`src/rtl/seg7_pkg.sv`:
```
// Shared 7-segment glyph type, glyph constants and code-to-glyph lookup.
// Segment order is {a,b,c,d,e,f,g}, logical polarity (1 = lit).
package seg7_pkg;

  typedef logic [6:0] seg_t;

  localparam seg_t SEG_BLANK = 7'b0000000;
  localparam seg_t SEG_0 = 7'b1111110;
  localparam seg_t SEG_1 = 7'b0110000;
  localparam seg_t SEG_2 = 7'b1101101;
  localparam seg_t SEG_3 = 7'b1111001;
  localparam seg_t SEG_4 = 7'b0110011;
  localparam seg_t SEG_5 = 7'b1011011;
  localparam seg_t SEG_6 = 7'b1011111;
  localparam seg_t SEG_7 = 7'b1110000;
  localparam seg_t SEG_8 = 7'b1111111;
  localparam seg_t SEG_9 = 7'b1111011;
  localparam seg_t SEG_A = 7'b1110111;
  localparam seg_t SEG_B = 7'b0011111;
  localparam seg_t SEG_C = 7'b1001110;
  localparam seg_t SEG_D = 7'b0111101;
  localparam seg_t SEG_E = 7'b1001111;
  localparam seg_t SEG_F = 7'b1000111;

  function automatic seg_t seg7_glyph(
    input logic [3:0] code,
    input logic       hex_en
  );
    seg_t g;
    g = SEG_BLANK;
    case (code)
      4'h0: g = SEG_0;
      4'h1: g = SEG_1;
      4'h2: g = SEG_2;
      4'h3: g = SEG_3;
      4'h4: g = SEG_4;
      4'h5: g = SEG_5;
      4'h6: g = SEG_6;
      4'h7: g = SEG_7;
      4'h8: g = SEG_8;
      4'h9: g = SEG_9;
      4'hA: g = hex_en ? SEG_A : SEG_BLANK;
      4'hB: g = hex_en ? SEG_B : SEG_BLANK;
      4'hC: g = hex_en ? SEG_C : SEG_BLANK;
      4'hD: g = hex_en ? SEG_D : SEG_BLANK;
      4'hE: g = hex_en ? SEG_E : SEG_BLANK;
      4'hF: g = hex_en ? SEG_F : SEG_BLANK;
      default: g = SEG_BLANK;
    endcase
    return g;
  endfunction

endpackage

```
`src/rtl/seg7_decode.sv`:
```
// Combinational digit code to 7-segment glyph decoder.
// Codes 10..15 are blank unless hex_en is set.
module seg7_decode
  import seg7_pkg::*;
(
  input  logic [3:0] code,
  input  logic       hex_en,
  output seg_t       glyph
);

  assign glyph = seg7_glyph(code, hex_en);

endmodule

```
`src/rtl/bcd7seg_scan.sv`:
```
// Multiplexed N-digit 7-segment scanner with frame-synchronous update,
// leading-zero blanking, anti-ghost guard time and pin polarity control.
module bcd7seg_scan
  import seg7_pkg::*;
#(
  parameter int NUM_DIGITS     = 4,
  parameter int DIV            = 50000,
  parameter int GUARD          = 2,
  parameter int HEX_EN         = 0,
  parameter int SEG_ACTIVE_LOW = 0,
  parameter int AN_ACTIVE_LOW  = 1
) (
  input  logic                    clk,
  input  logic                    rst_n,
  input  logic                    upd_valid,
  output logic                    upd_ready,
  input  logic [4*NUM_DIGITS-1:0] upd_digits,
  input  logic [NUM_DIGITS-1:0]   upd_dp,
  input  logic                    lzb_en,
  output logic [6:0]              seg,
  output logic                    dp,
  output logic [NUM_DIGITS-1:0]   an,
  output logic                    frame_done
);

  localparam int PW = $clog2(DIV);
  localparam int IW = $clog2(NUM_DIGITS);
  localparam int DW = 4 * NUM_DIGITS;

  localparam logic [PW-1:0] PLAST  = PW'(DIV - 1);
  localparam logic [PW-1:0] PGUARD = PW'(GUARD);
  localparam logic [IW-1:0] ILAST  = IW'(NUM_DIGITS - 1);

  localparam logic SEG_INV = (SEG_ACTIVE_LOW != 0);
  localparam logic AN_INV  = (AN_ACTIVE_LOW != 0);
  localparam logic HEX_ON  = (HEX_EN != 0);

  localparam logic [NUM_DIGITS-1:0] AN_ONE =
    {{(NUM_DIGITS-1){1'b0}}, 1'b1};

  logic [PW-1:0]         pcnt;
  logic [IW-1:0]         idx;
  logic                  tick;
  logic                  wrap;
  logic                  fire;
  logic [DW-1:0]         pend_dig;
  logic [NUM_DIGITS-1:0] pend_dp;
  logic                  pend_full;
  logic [DW-1:0]         img_dig;
  logic [NUM_DIGITS-1:0] img_dp;
  logic                  shown;
  logic [NUM_DIGITS-1:0] lead;
  logic [3:0]            code;
  seg_t                  glyph;
  logic                  blank;
  seg_t                  seg_q;
  logic                  dp_q;
  logic [NUM_DIGITS-1:0] an_q;

  assign tick      = (pcnt == PLAST);
  assign wrap      = tick && (idx == ILAST);
  assign upd_ready = !pend_full;
  assign fire      = upd_valid && !pend_full;

  always_ff @(posedge clk or negedge rst_n) begin
    if (!rst_n) begin
      pcnt <= '0;
      idx  <= '0;
    end else begin
      pcnt <= tick ? '0 : pcnt + 1'b1;
      if (tick) idx <= wrap ? '0 : idx + 1'b1;
    end
  end

  // Transfer and capture are exclusive: capture needs an empty buffer,
  // transfer needs a full one, so a capture on the wrap tick waits a frame.
  always_ff @(posedge clk or negedge rst_n) begin
    if (!rst_n) begin
      pend_dig  <= '0;
      pend_dp   <= '0;
      pend_full <= 1'b0;
      img_dig   <= '0;
      img_dp    <= '0;
      shown     <= 1'b0;
    end else if (wrap && pend_full) begin
      img_dig   <= pend_dig;
      img_dp    <= pend_dp;
      shown     <= 1'b1;
      pend_full <= 1'b0;
    end else if (fire) begin
      pend_dig  <= upd_digits;
      pend_dp   <= upd_dp;
      pend_full <= 1'b1;
    end
  end

  // lead[k]: digits NUM_DIGITS-1 down to k are all zero
  always_comb begin
    lead = '0;
    lead[NUM_DIGITS-1] = (img_dig[DW-1 -: 4] == 4'd0);
    for (int k = NUM_DIGITS - 2; k >= 0; k--) begin
      lead[k] = lead[k+1] && (img_dig[4*k +: 4] == 4'd0);
    end
  end

  assign code  = img_dig[{idx, 2'b00} +: 4];
  assign blank = !shown || (lzb_en && (idx != '0) && lead[idx]);

  seg7_decode u_dec (
    .code   (code),
    .hex_en (HEX_ON),
    .glyph  (glyph)
  );

  always_ff @(posedge clk or negedge rst_n) begin
    if (!rst_n) begin
      seg_q      <= SEG_BLANK;
      dp_q       <= 1'b0;
      an_q       <= '0;
      frame_done <= 1'b0;
    end else begin
      seg_q      <= blank ? SEG_BLANK : glyph;
      dp_q       <= img_dp[idx];
      an_q       <= (pcnt < PGUARD) ? '0 : (AN_ONE << idx);
      frame_done <= wrap;
    end
  end

  assign seg = seg_q ^ {7{SEG_INV}};
  assign dp  = dp_q ^ SEG_INV;
  assign an  = an_q ^ {NUM_DIGITS{AN_INV}};

endmodule

```
`config.mk`:
```
export PLATFORM = ihp-sg13g2
export DESIGN_NAME = bcd7seg_scan
export DESIGN_NICKNAME = d
export VERILOG_FILES = /design/src/rtl/seg7_pkg.sv /design/src/rtl/seg7_decode.sv /design/src/rtl/bcd7seg_scan.sv
export SDC_FILE = /design/constraint.sdc
export NUM_CORES = 1
export LEC_CHECK = 0
export BUFFER_PORTS_ARGS = -buffer_cell sg13g2_buf_2
export CAP_MARGIN = 20
export CORE_MARGIN = 20
export CORE_UTILIZATION = 35
export CTS_CLUSTER_SIZE = 5
export DETAILED_ROUTE_END_ITERATION = 16
export GPL_ROUTABILITY_DRIVEN = 0
export HOLD_SLACK_MARGIN = 0.02
export SLEW_MARGIN = 20
export SYNTH_ARGS = -nofsm -noshare
export SYNTH_HDL_FRONTEND = slang
export SYNTH_SLANG_ARGS = --single-unit
```
`constraint.sdc`:
```
create_clock -name clk -period 1.29 [get_ports clk]
set_clock_uncertainty 0.15 [all_clocks]
set_input_delay 0.1935 -clock clk [delete_from_list [all_inputs] [get_ports clk]]
set_output_delay 0.1935 -clock clk [all_outputs]
set_load 0.02 [all_outputs]
```
# == Word level (Yosys, flattened, before mapping) ==
# Index checks and enable logic that the tools add are counted.
# classes
n_addsub,2
n_lt_le_gt_ge,2
n_eq_ne,17
shifts,2
muxes,11
n_bitwise,2
n_reduce_logical,20
# op_table
operator,count
7-bit case mux with 11 select lines,1
"4-bit equality test, second input constant",8
4-bit zero test,5
"16-bit by 1-bit adder with 16-bit output, second input constant",1
"16-bit equality test, second input constant",1
"4-bit by 3-bit equality test with 1-bit output, second input constant",4
"16-bit by 2-bit < comparator with 1-bit output, second input constant",1
16-bit two-way mux,1
16-bit by 5-bit indexed part select with 4-bit output,1
"4-bit by 2-bit equality test with 1-bit output, second input constant",2
1-bit logical AND,8
7-bit two-way mux,1
6-bit OR reduction,1
1-bit binary-select mux with 2-bit select,2
"4-bit by 1-bit equality test with 1-bit output, second input constant",1
1-bit two-way mux,4
4-bit two-way mux,1
4-bit inverter,1
2-bit nonzero test,2
"1-bit by 2-bit left shift with 4-bit output, first input constant",1
"2-bit by 3-bit < comparator with 1-bit output, second input constant",1
"2-bit by 1-bit adder with 2-bit output, second input constant",1
"2-bit equality test, second input constant",1
1-bit zero test,2
other kinds (4),4
# totals
register_bits,73
in_bits,24
output_inout_bits,14
wordCells,68

# == Depth between registers and ports, before layout ==
# Gate-level depths: netlist of run 1.
# logic_depth
ltp_word,9
mapped_depth,5
ltp_nobuf,4

# == Modules after synthesis ==
# From an unflattened synthesis of run 1, not the netlist that was laid out.
# unflattened
hier_cells,273
hier_area_um2,6098.1
# modules_own_cells
mod,instances,cells_per_inst,area_per_inst_um2,seq_area_each_um2
bcd7seg_scan,1,225,5577.5,3576.2
seg7_decode,1,48,520.7,0.0

# == Worst setup path after synthesis of run 1 ==
# Ideal clock, no wire load.
# synth_timing
kind,register to register
startpoint,register pcnt[0]
endpoint,register img_dig[7]
setup_ns,0.122
arrival_time_ns,1.067
t_required_ns,1.018
slack_ns,-0.049
stages_incl_launch_ff,6
path_buffers,2
synth_period_minus_slack_ns,1.339
cell_sequence,dfrbpq_1 -> nand4_1 -> buf_1 -> nor4_2 -> buf_8 -> mux2_1
# synth_via
elab_chain_len,3
# synth_rtl
item,line_no,text
"start, declared",bcd7seg_scan.sv:41,logic [PW-1:0] pcnt;
"start signal, assigned",bcd7seg_scan.sv:70,pcnt <= tick ? '0 : pcnt + 1'b1;
16-bit equality test,bcd7seg_scan.sv:60,assign tick = (pcnt == PLAST);
1-bit logical AND,bcd7seg_scan.sv:61,assign wrap = tick && (idx == ILAST);
1-bit logical AND,bcd7seg_scan.sv:85,end else if (wrap && pend_full) begin
"end signal, assigned",bcd7seg_scan.sv:86,img_dig <= pend_dig;
"end, declared",bcd7seg_scan.sv:49,logic [DW-1:0] img_dig;
# No other way between the ends.
# A chain may end at the register's enable or synchronous reset.

# == Final worst setup path of run 1 ==
# layout_timing
startpoint,register pcnt[8]
endpoint,register img_dp[0]
# layout_via
elab_chain_len,3
# layout_rtl
item,line_no,text
16-bit equality test,bcd7seg_scan.sv:60,
1-bit logical AND,bcd7seg_scan.sv:61,
1-bit logical AND,bcd7seg_scan.sv:85,
"end signal, assigned",bcd7seg_scan.sv:87,img_dp <= pend_dp;
"end, declared",bcd7seg_scan.sv:50,logic [NUM_DIGITS-1:0] img_dp;
# No other way between the ends.

==> reports/metrics.sh, run 1 <==
CTS_HTREE_LEVELS=4
POST_ROUTE_CELLS_DRIVE_ABOVE_1_SHARE=0.240
CTS_INSERTED_BUFFERS=17
TIGHTEST_SLEW_PS=211
VIOLATED_CHECKS='fanout limit'
WORST_SKEW_PAIR.LATE_LATENCY_PS=340
GRT_SETUP_UNREPAIRED='true'
MAX_CAP_VIOLATIONS=0
TOTALWIRELENGTH_UM=9180
SYNTHDOMINANTAREACELLTYPE='sg13g2_dfrbpq_1'
SYNTH.NET_COUNT=265
PERIOD_MINUS_SLACK_PS=1290
CRIT_CHAIN='nand3_1 -> or2_2 -> nor4_2 -> buf_8 -> buf_2 -> mux2_2'
POSTSYNTHREGISTERBITS=73
GRT_START_MAX_NET_PINS=17
GRT-OVFL-TOTAL=0
ROW_COUNT=33
FMAX_MHz=776
SYNTHESIZED_INSTANCE_COUNT=241
PATH_DELAY_FAMILY='simple AND/OR/NAND/NOR gates'
SETUP_VIOL=0
DPL-INSTANCE-AREA_UM2=6480
ENDPOINT_ARRIVAL_TIME_ON_THE_CRITICAL_PATH_PS=1360
WORST_R2R_STARTPOINT='pcnt[8]'
FIRSTDRTPASSITERS=4
PERIOD_SHARE=0.999
PLACE.PORT_BUFFERS=37
FANOUT_VIOLATIONS=1
DIE_H_UM=168
FP.DIEW_UM=168
ANTENNA-DIODE-COUNT=0
CRITICAL_PATH.REG2REG.ENDPOINT='img_dp[0]'
NUM-FILL-CELLS=905
CLOCK-SINKS=73
FIRST_GLOBAL_VIAS=2361
WORSTSETUPENDPOINTTYPE='flip-flop'
PATH_CLASS='reg2reg'
YS_DOMINANT_REG_CELL='sg13g2_dfrbpq_1'
FLOORPLAN.CORE_AREA_UM2=16000
YS_WARN_COUNT=1
DETAILED_PLACE_HPWL_UM=6580
AREA_OVERHEAD_OF_THE_LAYOUT_RELATIVE_TO_SYNTHESIS_PCT=30.5
CP_SLOWEST_CELL='sg13g2_dfrbpq_2'
WORST-R2R-SETUP-SLACK_PS=2
IO_PINS=38
DIE_AREA_UM2=28300
CRIT_PATH_MAX_INCR_DELAY_PS=190
WORSTSETUPSTARTPOINTTYPE='flip-flop'
CLOCK_TREE.BUFFER_DEPTH=2
CLOCK_SLEW_SEEN_BY_THE_REGISTERS_OF_THE_WORST_SETUP_AND_HOLD_PATHS_PS=30
REPORT.FINAL.HOLD_VIOL_COUNT=0
DRT-VIAS-PER-INSTANCE=5.57
MAPPEDNETLISTAREA_UM2=5770
ROUTE.ANTENNA.REMAINING_NETS=0
CP_DATA_REQUIRED_TIME_PS=1360
TIMING.REG2REG.WORST_PATH_DEPTH=6
DRTITER0DRC=93
GRT_USE_TOTAL=0.0460
CRITICAL_PATH.MAX_FANOUT=7
SLEW_VIOL_FINAL=0
WORST_HOLD_PATH.NUM_CELLS=1
RUN_STATUS='finished, violations left'
POWERDENSITY_nW_PER_UM2=642
AREA_OF_THE_MULTI_INPUT_GATES_UM2=2030
HOLD_PATH.STARTPOINT='pcnt[7]'
LARGEST_VDD_SUPPLY_DROP_mV=8.18
SYNTH-SEQ-AREA-SHARE=0.620
SYN_AREA_PER_CELL_UM2=23.9
DRC_ERRORS=0
YOSYSUNIQUECELLTYPES=29
FLOORPLAN.INITIALDENSITY=0.361
FINAL_NETS=399
LEAKAGE_POWER_TOTAL_uW=0.584
POST-ROUTE-CELL-AREA_UM2=7520
SYNTH.AREA.TOP_CELLS='sg13g2_dfrbpq_1, sg13g2_mux2_1, sg13g2_xnor2_1, sg13g2_mux4_1, sg13g2_nor4_1'
TIMING.MAX_SLEW.REL_SLACK=0.916
INITIAL_ANTENNA_VIOLATION_COUNT=0
YOSYSMOSTFREQUENTCELL='sg13g2_dfrbpq_1'
HOLDPATHEND='pcnt[7]'
CP.BUFFERS_INVERTERS=2
WHS_PS=151
GRT_PASS1_WL_UM=14400
CTS_TREE='done'
DR_TOTAL_VIAS=2161
SEQ_AREA_UM2=3580
WORST_HOLD_PATH_TYPE='reg2reg'
YOSYS.AREA.TOP_TYPE_SHARE=0.620
CLOCK-ROOT-BUFFER='sg13g2_buf_4'
NUM_TAP_CELLS=0
SYNTH_COMMON_CELLS='sg13g2_dfrbpq_1, sg13g2_mux2_1, sg13g2_inv_1, sg13g2_xnor2_1, sg13g2_nor2_1'
AVGROUTEDWIREPERCELL_UM=23.6
==> how the worst max path moves through the flow <==
stage                        start           to  slack, ps  depth (start not counted)
final                      pcnt[8]    img_dp[0]          2                          6
after global placement    pcnt[12]  img_dig[12]         50                          6
after floorplan           pcnt[12]   img_dig[7]        -30                          5
after global routing       pcnt[8]    img_dp[0]        -50                          6
after detailed placement    idx[1]       seg[0]         10                          6
after CTS                   idx[1]       seg[0]         20                          6
==> metrics by stage <==
step | utilization | instances | power [uW] | setup slack (ps) | TNS, ps
final | 0.471 | 388 | 4830 | 1.55 | 0
after global routing | 0.471 | 388 | 4980 | -45.3 | -763
after CTS | 0.460 | 377 | 4870 | 17.4 | 0
after detailed placement | 0.405 | 322 | 3190 | 11.3 | 0
after global placement | 0.405 | 322 | 3190 | 51.4 | 0
after floorplan | - | 241 | 3120 | -34.9 | -604
==> cell usage in the layout, fill, tap and decap left out, types with 6 or more instances in the layout <==
cell | Yosys | final
sg13g2_a21oi_1 | 6 | 6
sg13g2_nor2_1 | 11 | 11
sg13g2_inv_1 | 14 | 20
sg13g2_nand2_1 | 10 | 8
sg13g2_nor4_1 | 10 | 8
sg13g2_xnor2_1 | 14 | 14
sg13g2_buf_1 | 3 | 49
sg13g2_and2_1 | 6 | 6
sg13g2_mux2_1 | 39 | 39
sg13g2_dlygate4sd3_1 | 0 | 23
sg13g2_nand3_1 | 8 | 8
sg13g2_dfrbpq_1 | 73 | 69
sg13g2_buf_2 | 0 | 48
sg13g2_buf_8 | 4 | 22
==> what timing repair did <==
action | CTS | global route
hold buffers | 23 | 0
endpoints found under the setup margin | 2 | 21
gates resized for setup | 2 | 14
hold endpoints to repair | 24 | 0
setup buffers | 0 | 11
pin swaps | 0 | 5
==> layer usage <==
layer	wire length [um]	global-route usage	part of all wire
Metal3	3980	0.0726	0.43
Metal4	163	0	0.018
Metal5	0	0	0
Metal2	5030	0.116	0.55
==> registers in the layout, indices dropped and copies added, names as in the netlist <==
| signal | flops |
|---|---|
| img_dp | 4 |
| frame_done | 1 |
| an_q | 4 |
| pend_dp | 4 |
| idx | 2 |
| img_dig | 16 |
| pcnt | 16 |
| pend_full | 1 |
| dp | 1 |
| pend_dig | 16 |
| shown | 1 |
| seg | 7 |
==> power breakdown <==
group | internal, uW | switching, uW
Clock | 1020 | 608
Combinational | 78.5 | 45.3
Sequential | 3070 | 11.3
Total | 4170 | 665
==> area by class of cell <==
| class | instances | share of cell area |
|---|---|---|
| clock buffers | 25 | 0.0598 |
| clock inverters | 7 | 0.00507 |
| inverters | 14 | 0.0104 |
| multi-input cells | 147 | 0.270 |
| flip-flops and latches | 73 | 0.476 |
| repair buffers | 122 | 0.178 |
==> kinds of logic (layout without fill, tap and decap cells) <==
group           Yosys count  count (layout)  share of synthesized area
compound gates           11              11                     0.0195
flops                    73              73                      0.620
mux                      46              46                      0.163
xor+xnor                 17              17                     0.0428
buf+inv                  21             168                     0.0334
simple gates             73              73                      0.121
==> worst register-to-register path, delay by kind of cell, from the launching register on <==
family                 cells  stage delay [ps]
muxes                      1              170
and+or+nand+nor            3              460
buffers and inverters      2              210
DFF                        1              190
Power figures use the tool's default switching activity.
==> run 2, diff against run 1 <==
- GPL_ROUTABILITY_DRIVEN: 0 -> default
- RECOVER_POWER: default -> 100
==> reports/metrics.sh, run 2 (synthesis gave the netlist of run 1 again) <==
WL_METAL4_UM=136  # -17%
FIRST_GLOBAL_VIAS=2361  # unchanged
DIE_AREA_UM2=28300  # unchanged
MOSTFREQUENTLAYOUTCELLS='sg13g2_dfrbpq_1, sg13g2_buf_1, sg13g2_mux2_1, sg13g2_buf_2, sg13g2_dlygate4sd3_1'
GRT_START_MAX_NET_PINS=17  # unchanged
ROW_COUNT=33  # unchanged
CRITPATHLAUNCH='pcnt[8]'
NUM_TAP_CELLS=0  # unchanged
CTS_HTREE_LEVELS=4  # unchanged
LEAKAGE_POWER_TOTAL_uW=0.584  # +0.14%
HOLD_PATH.STARTPOINT='pcnt[7]'
FMAX_MHz=776  # about the same
AVGROUTEDWIREPERCELL_UM=23.5  # -0.47%
TIGHTEST_SLEW_PS=211  # +0.576 ps
POWERDENSITY_nW_PER_UM2=645  # +0.49%
DETAILEDPLACE.WORSTSLACK_PS=11.3  # unchanged
ROUTED-WL-METAL3_UM=3960  # -0.40%
ANTENNA-DIODE-COUNT=0  # unchanged
TIMING.MAX_SLEW.REL_SLACK=0.916  # about the same
GP_CONGESTION=0.495
CTS_TREE='done'
GRT_SETUP_UNREPAIRED='true'
PERIOD_SHARE=0.999  # about the same
WORST_SKEW_PAIR.LATE_LATENCY_PS=340  # about the same
WORSTSETUPSTARTPOINTTYPE='flip-flop'
DETAILED_PLACE_HPWL_UM=6580  # unchanged
CP.BUFFERS_INVERTERS=2  # unchanged
FINISH.CELL_COUNT_WITHOUT_FILLERS=388  # unchanged
CLOCK_TREE.BUFFER_DEPTH=2  # unchanged
FLOORPLAN.INITIALDENSITY=0.361  # unchanged
MAX_CAP_VIOLATIONS=0  # unchanged
CLOCK-ROOT-BUFFER='sg13g2_buf_4'
POST-PLACE-CELLS=322  # unchanged
DESIGN_POWER_TOTAL_uW=4820  # -0.14%
DETAIL_ROUTE.WIRELENGTH.METAL2_UM=5030  # unchanged
CRIT_PATH_MAX_INCR_DELAY_PS=190  # about the same
SLEW_VIOL_FINAL=0  # unchanged
FANOUT_VIOLATIONS=1  # unchanged
FINAL_NETS=399  # unchanged
REPORT.FINAL.HOLD_VIOL_COUNT=0  # unchanged
WORSTSETUPENDPOINTTYPE='flip-flop'
WHS_PS=151  # -0.00300 ps
DRTITER0DRC=103  # +11%
FLOORPLAN.CORE_AREA_UM2=16000  # unchanged
RUN_STATUS='finished, violations left'
CLOCK-SINKS=73  # unchanged
POST-ROUTE-UTIL=0.468  # -0.00295
WORST_R2R_STARTPOINT='pcnt[8]'
LARGEST_REGISTERS_RANKED_BY_FLIP_FLOP_COUNT='img_dig x16, pcnt x16, pend_dig x16'
FIRSTDRTPASSITERS=4  # unchanged
GRT_PASS1_WL_UM=14400  # unchanged
GRT_USE_TOTAL=0.0460  # unchanged
TIMING.FINAL.WS_SETUP_PS=1.25  # -0.298 ps
TOTALWIRELENGTH_UM=9130  # -0.47%
DIE_H_UM=168  # unchanged
IO_PINS=38  # unchanged
PATH_DELAY_FAMILY='simple AND/OR/NAND/NOR gates'
DRC_ERRORS=0  # unchanged
CP_DATA_REQUIRED_TIME_PS=1360  # about the same
GRT-OVFL-TOTAL=0  # unchanged
ROUTE.ANTENNA.REMAINING_NETS=0  # unchanged
VIOLATED_CHECKS='fanout limit'
AREA_OVERHEAD_OF_THE_LAYOUT_RELATIVE_TO_SYNTHESIS_PCT=29.6
MOSTFREQUENTLAYOUTCELL='sg13g2_dfrbpq_1'
CP_SLOWEST_CELL='sg13g2_dfrbpq_2'
FP.DIEW_UM=168  # unchanged
WORST_HOLD_PATH_TYPE='reg2reg'
NUM-FILL-CELLS=908  # +0.33%
CTS_INSERTED_BUFFERS=17  # unchanged
PLACE.PORT_BUFFERS=37  # unchanged
INITIAL_ANTENNA_VIOLATION_COUNT=0  # unchanged
CRITICAL_PATH.MAX_FANOUT=7  # unchanged
SETUP_VIOL=0  # unchanged
PERIOD_MINUS_SLACK_PS=1290  # +0.298 ps
ENDPOINT_ARRIVAL_TIME_ON_THE_CRITICAL_PATH_PS=1360  # about the same
PATH_CLASS='reg2reg'
CRIT_CHAIN='nand3_1 -> or2_2 -> nor4_2 -> buf_8 -> buf_2 -> mux2_2'
DRT-VIAS-PER-INSTANCE=5.55  # -0.42%
LARGEST_VDD_SUPPLY_DROP_mV=8.18  # about the same
DR_TOTAL_VIAS=2152  # -0.42%
POST_ROUTE_CELLS_DRIVE_ABOVE_1_SHARE=0.193  # -0.0464
CLOCK_SLEW_SEEN_BY_THE_REGISTERS_OF_THE_WORST_SETUP_AND_HOLD_PATHS_PS=30  # about the same
-- run 2: cell type report --
| class | instances | area, um2 | area share |
|---|---|---|---|
| clock buffer | 25 | 450 | 0.0602 |
| clock inverter | 7 | 38.1 | 0.00510 |
| inverter | 14 | 78.0 | 0.0104 |
| multi-input combinational | 147 | 2030 | 0.272 |
| sequential | 73 | 3580 | 0.479 |
| timing repair buffer | 122 | 1290 | 0.173 |
-- run 2: final timing paths --
| path | end | slack, ps | cells past startpoint |
|---|---|---|---|
| min reg2reg | pcnt[7] | 150 | 1 |
| max | img_dp[0] | 1 | 6 |
| max in group asynchronous | pend_dig[8] | 110 | 4 |
| min in group asynchronous | an_q[0] | 350 | 2 |
| max reg2reg | img_dp[0] | 1 | 6 |
| min | pcnt[7] | 150 | 1 |
-- run 2: per-layer routing --
metal | vias to the layer above | global-route usage | part of all wire
Metal4 | 0 | 0 | 0.015
Metal1 | 1200 | - | -
Metal5 | - | 0 | 0
Metal2 | 930 | 0.116 | 0.55
Metal3 | 22 | 0.0726 | 0.43
-- run 2: worst register-to-register path, stage delays in order (launching register included) --
cell and delay, ps:
sg13g2_dfrbpq_2 190, sg13g2_nand3_1 110, sg13g2_or2_2 170, sg13g2_nor4_2 180
sg13g2_buf_8 130, sg13g2_buf_2 80, sg13g2_mux2_2 170
-- run 2: what timing repair did --
| item | CTS | global route |
|---|---|---|
| endpoints found under the hold margin | 24 | 0 |
| hold buffers | 23 | 0 |
| pin swaps | 0 | 5 |
| setup buffers | 0 | 11 |
| endpoints found under the setup margin | 2 | 21 |
| gates resized for setup | 2 | 14 |
-- run 2: report_power, final --
group / total, uW / internal (uW) / switching [uW]
Sequential: 3080 / 3070 / 11.2
Combinational: 120 / 75.0 / 44.8
Clock: 1630 / 1020 / 606
-- run 2: metrics by stage --
step                      setup TNS, ps  cell area [um2]
final                                 0             7480
after global routing               -763             7480
after CTS                             0             7360
after detailed placement              0             6480
after global placement                0             6480
after floorplan                    -604             5770
==> run 3, diff against run 2 <==
- ABC_AREA: default -> 1
==> reports/metrics.sh, run 3 <==
TIMING.FINAL.WS_SETUP_PS=-75.5  # -76.7 ps
FP.DIEW_UM=168  # -0.12%
CLOCK-SINKS=73  # unchanged
ENDPOINT_ARRIVAL_TIME_ON_THE_CRITICAL_PATH_PS=1420  # +60 ps
DRTITER0DRC=103  # unchanged
TIMING.MAX_SLEW.REL_SLACK=0.915  # -0.00102
DIE_AREA_UM2=28300  # -0.24%
CLOCK_SLEW_SEEN_BY_THE_REGISTERS_OF_THE_WORST_SETUP_AND_HOLD_PATHS_PS=30  # about the same
SYNTHDOMINANTAREACELLTYPE='sg13g2_dfrbpq_1'
FANOUT_VIOLATIONS=1  # unchanged
FLOORPLAN.CORE_AREA_UM2=15900  # -0.37%
TIMING.REG2REG.WORST_PATH_DEPTH=9  # +3
WORST_SKEW_PAIR.LATE_LATENCY_PS=330  # about the same
AREA_OVERHEAD_OF_THE_LAYOUT_RELATIVE_TO_SYNTHESIS_PCT=36.8
TIGHTEST_SLEW_PS=214  # +2.56 ps
ROUTE.ANTENNA.REMAINING_NETS=0  # unchanged
HOLD_PATH.STARTPOINT='upd_valid'
POSTSYNTHREGISTERBITS=73  # unchanged
WORST_R2R_STARTPOINT='pcnt[0]'
CTS_INSERTED_BUFFERS=17  # unchanged
YOSYS.AREA.TOP_TYPE_SHARE=0.622  # +0.00196
ROW_COUNT=33  # unchanged
TOTALWIRELENGTH_UM=10200  # +11%
MOSTFREQUENTLAYOUTCELL='sg13g2_buf_1'
CTS_TREE='done'
PERIOD_SHARE=1.06  # +0.0595
WORST_HOLD_PATH_TYPE='in2reg'
GRT-OVFL-TOTAL=0  # unchanged
CP_DATA_REQUIRED_TIME_PS=1340  # -20 ps
MAPPEDNETLISTAREA_UM2=5750  # -0.31%
PLACE.PORT_BUFFERS=37  # unchanged
REPORT.FINAL.HOLD_VIOL_COUNT=0  # unchanged
CP.BUFFERS_INVERTERS=3  # +1
SYNTH_COMMON_CELLS='sg13g2_dfrbpq_1, sg13g2_inv_1, sg13g2_nor2_1'
IO_PINS=38  # unchanged
MOSTFREQUENTLAYOUTCELLS='sg13g2_buf_1, sg13g2_dfrbpq_1, sg13g2_inv_1, sg13g2_nor2_1, sg13g2_nand2_1'
FIRST_GLOBAL_VIAS=2776  # +18%
SLEW_VIOL_FINAL=0  # unchanged
CP_SLOWEST_CELL='sg13g2_dfrbpq_2'
GRT_SETUP_UNREPAIRED='true'
PERIOD_MINUS_SLACK_PS=1370  # +76.7 ps
DIE_H_UM=168  # -0.12%
AVGROUTEDWIREPERCELL_UM=20.0  # -15%
CLOCK-ROOT-BUFFER='sg13g2_buf_4'
PATH_DELAY_FAMILY='simple AND/OR/NAND/NOR gates'
LARGEST_REGISTERS_RANKED_BY_FLIP_FLOP_COUNT='img_dig x16, pcnt x16, pend_dig x16'
DESIGN_POWER_TOTAL_uW=4600  # -4.6%
SYNTH.NET_COUNT=367  # +38%
CTS_HTREE_LEVELS=4  # unchanged
CRIT_PATH_MAX_INCR_DELAY_PS=190  # about the same
LARGEST_VDD_SUPPLY_DROP_mV=4.36  # -47%
SETUP_VIOL=27  # +27
INITIAL_ANTENNA_VIOLATION_COUNT=0  # unchanged
POST-ROUTE-UTIL=0.494  # +0.0263
LEAKAGE_POWER_TOTAL_uW=0.555  # -5.0%
SYNTH-SEQ-AREA-SHARE=0.622  # +0.00196
FLOORPLAN.INITIALDENSITY=0.361  # about the same
YOSYSUNIQUECELLTYPES=24  # -17%
CRITICAL_PATH.REG2REG.ENDPOINT='img_dig[0]'
FIRSTDRTPASSITERS=4  # unchanged
RUN_STATUS='finished, violations left'
WORST_HOLD_PATH.NUM_CELLS=4  # +3
DRT-VIAS-PER-INSTANCE=5.25  # -5.4%
NUM_TAP_CELLS=0  # unchanged
POWERDENSITY_nW_PER_UM2=585  # -9.4%
POST_ROUTE_CELLS_DRIVE_ABOVE_1_SHARE=0.224  # +0.0307
HOLDPATHEND='pend_full'
WORSTSETUPENDPOINTTYPE='flip-flop'
CRIT_CHAIN='nand2_2 -> nor3_2 -> nand4_1 -> buf_2 -> nor2_2 -> nand2_2 -> buf_8 -> buf_8 -> o21ai_1'
VIOLATED_CHECKS='fanout limit, setup timing'
MAX_CAP_VIOLATIONS=0  # unchanged
DRC_ERRORS=0  # unchanged
DR_TOTAL_VIAS=2671  # +24%
SYN_AREA_PER_CELL_UM2=16.8  # -30%
CRITICAL_PATH.MAX_FANOUT=4  # -3
WORST-R2R-SETUP-SLACK_PS=-80  # -80 ps
GRT_START_MAX_NET_PINS=17  # unchanged
POST-PLACE-CELLS=444  # +38%
YS_DOMINANT_REG_CELL='sg13g2_dfrbpq_1'
CLOCK_TREE.BUFFER_DEPTH=2  # unchanged
FINAL_NETS=528  # +32%
SYNTH.AREA.TOP_CELLS='sg13g2_dfrbpq_1, sg13g2_nor2_1, sg13g2_nand2_1, sg13g2_inv_1, sg13g2_a21oi_1'
PATH_CLASS='reg2reg'
DPL-INSTANCE-AREA_UM2=6580  # +1.6%
GP_CONGESTION=0.496  # +0.18%
FMAX_MHz=732  # -5.6%
YS_WARN_COUNT=1  # unchanged
YOSYSMOSTFREQUENTCELL='sg13g2_dfrbpq_1'
ANTENNA-DIODE-COUNT=0  # unchanged
GRT_PASS1_WL_UM=16200  # +12%
POST-ROUTE-CELL-AREA_UM2=7870  # +5.2%
SYNTHESIZED_INSTANCE_COUNT=343  # +42%
FINISH.CELL_COUNT_WITHOUT_FILLERS=509  # +31%
DETAILED_PLACE_HPWL_UM=7460  # +13%
WORSTSETUPSTARTPOINTTYPE='flip-flop'
GRT_USE_TOTAL=0.0501  # +0.00413
[run 3: worst max path at each step]
stage             from  slack (ps)  depth (start not counted)    endpoint
2_1_floorplan  pcnt[0]        -150                          9    pcnt[14]
3_3_place_gp   pcnt[0]        -110                          8    pcnt[15]
3_5_place_dp   pcnt[0]        -100                          8    pcnt[15]
4_1_cts        pcnt[0]         -60                         10    pcnt[14]
5_1_grt         idx[1]        -200                         12      seg[6]
6_report       pcnt[0]         -80                          9  img_dig[0]
[run 3: logic make-up (layout without fill, tap and decap cells)]
group                  after synthesis  after routing  share of synthesized area
AO/OA/AOI/OAI                       59             59                     0.0950
AND/OR/NAND/NOR                    138            138                      0.194
XOR/XNOR                             8              8                     0.0202
flip-flops                          73             73                      0.622
buffers and inverters               65            231                     0.0691
[run 3: area by class of cell]
cell class / instances / area, um2
flip-flops and latches: 73 / 3580
fillers: 928 / 8060
multi-input cells: 205 / 1930
clock buffers: 17 / 392
inverters: 57 / 330
clock inverters: 7 / 38.1
repair buffers: 150 / 1600
[run 3: where the power goes]
part | internal, uW | switching, uW
clock | 950 | 604
combinational | 57.5 | 40.4
sequential | 2950 | 0
total | 3960 | 644
[run 3: timing repair]
| action | in CTS | in global routing |
|---|---|---|
| hold buffers | 23 | 0 |
| setup endpoints to repair | 29 | 43 |
| resized for setup | 24 | 48 |
| setup buffers | 13 | 11 |
| pin swaps | 4 | 10 |
| endpoints found under the hold margin | 22 | 0 |
[run 3: worst min-delay path, cell delays in order]
cell	delay, ps
sg13g2_buf_2	60
sg13g2_nand2_1	90
sg13g2_buf_1	140
sg13g2_o21ai_1	50
[run 3: per-layer routing]
layer   global-route usage  vias up  routed length [um]
Metal2               0.130     1152                5770
Metal1                   -     1485                   -
Metal4                   0        0                 180
Metal5                   0        -                   0
Metal3              0.0768       34                4210
[run 3: per-stage QoR]
stage               worst slack [ps]  hold slack, ps  TNS (ps)
detailed placement              -104             135     -1150
CTS                            -56.6            82.9     -1010
global route                    -203             114     -4590
global placement                -108             135      -372
floorplan                       -148            93.8     -2040
finish                         -75.5            84.0     -1550
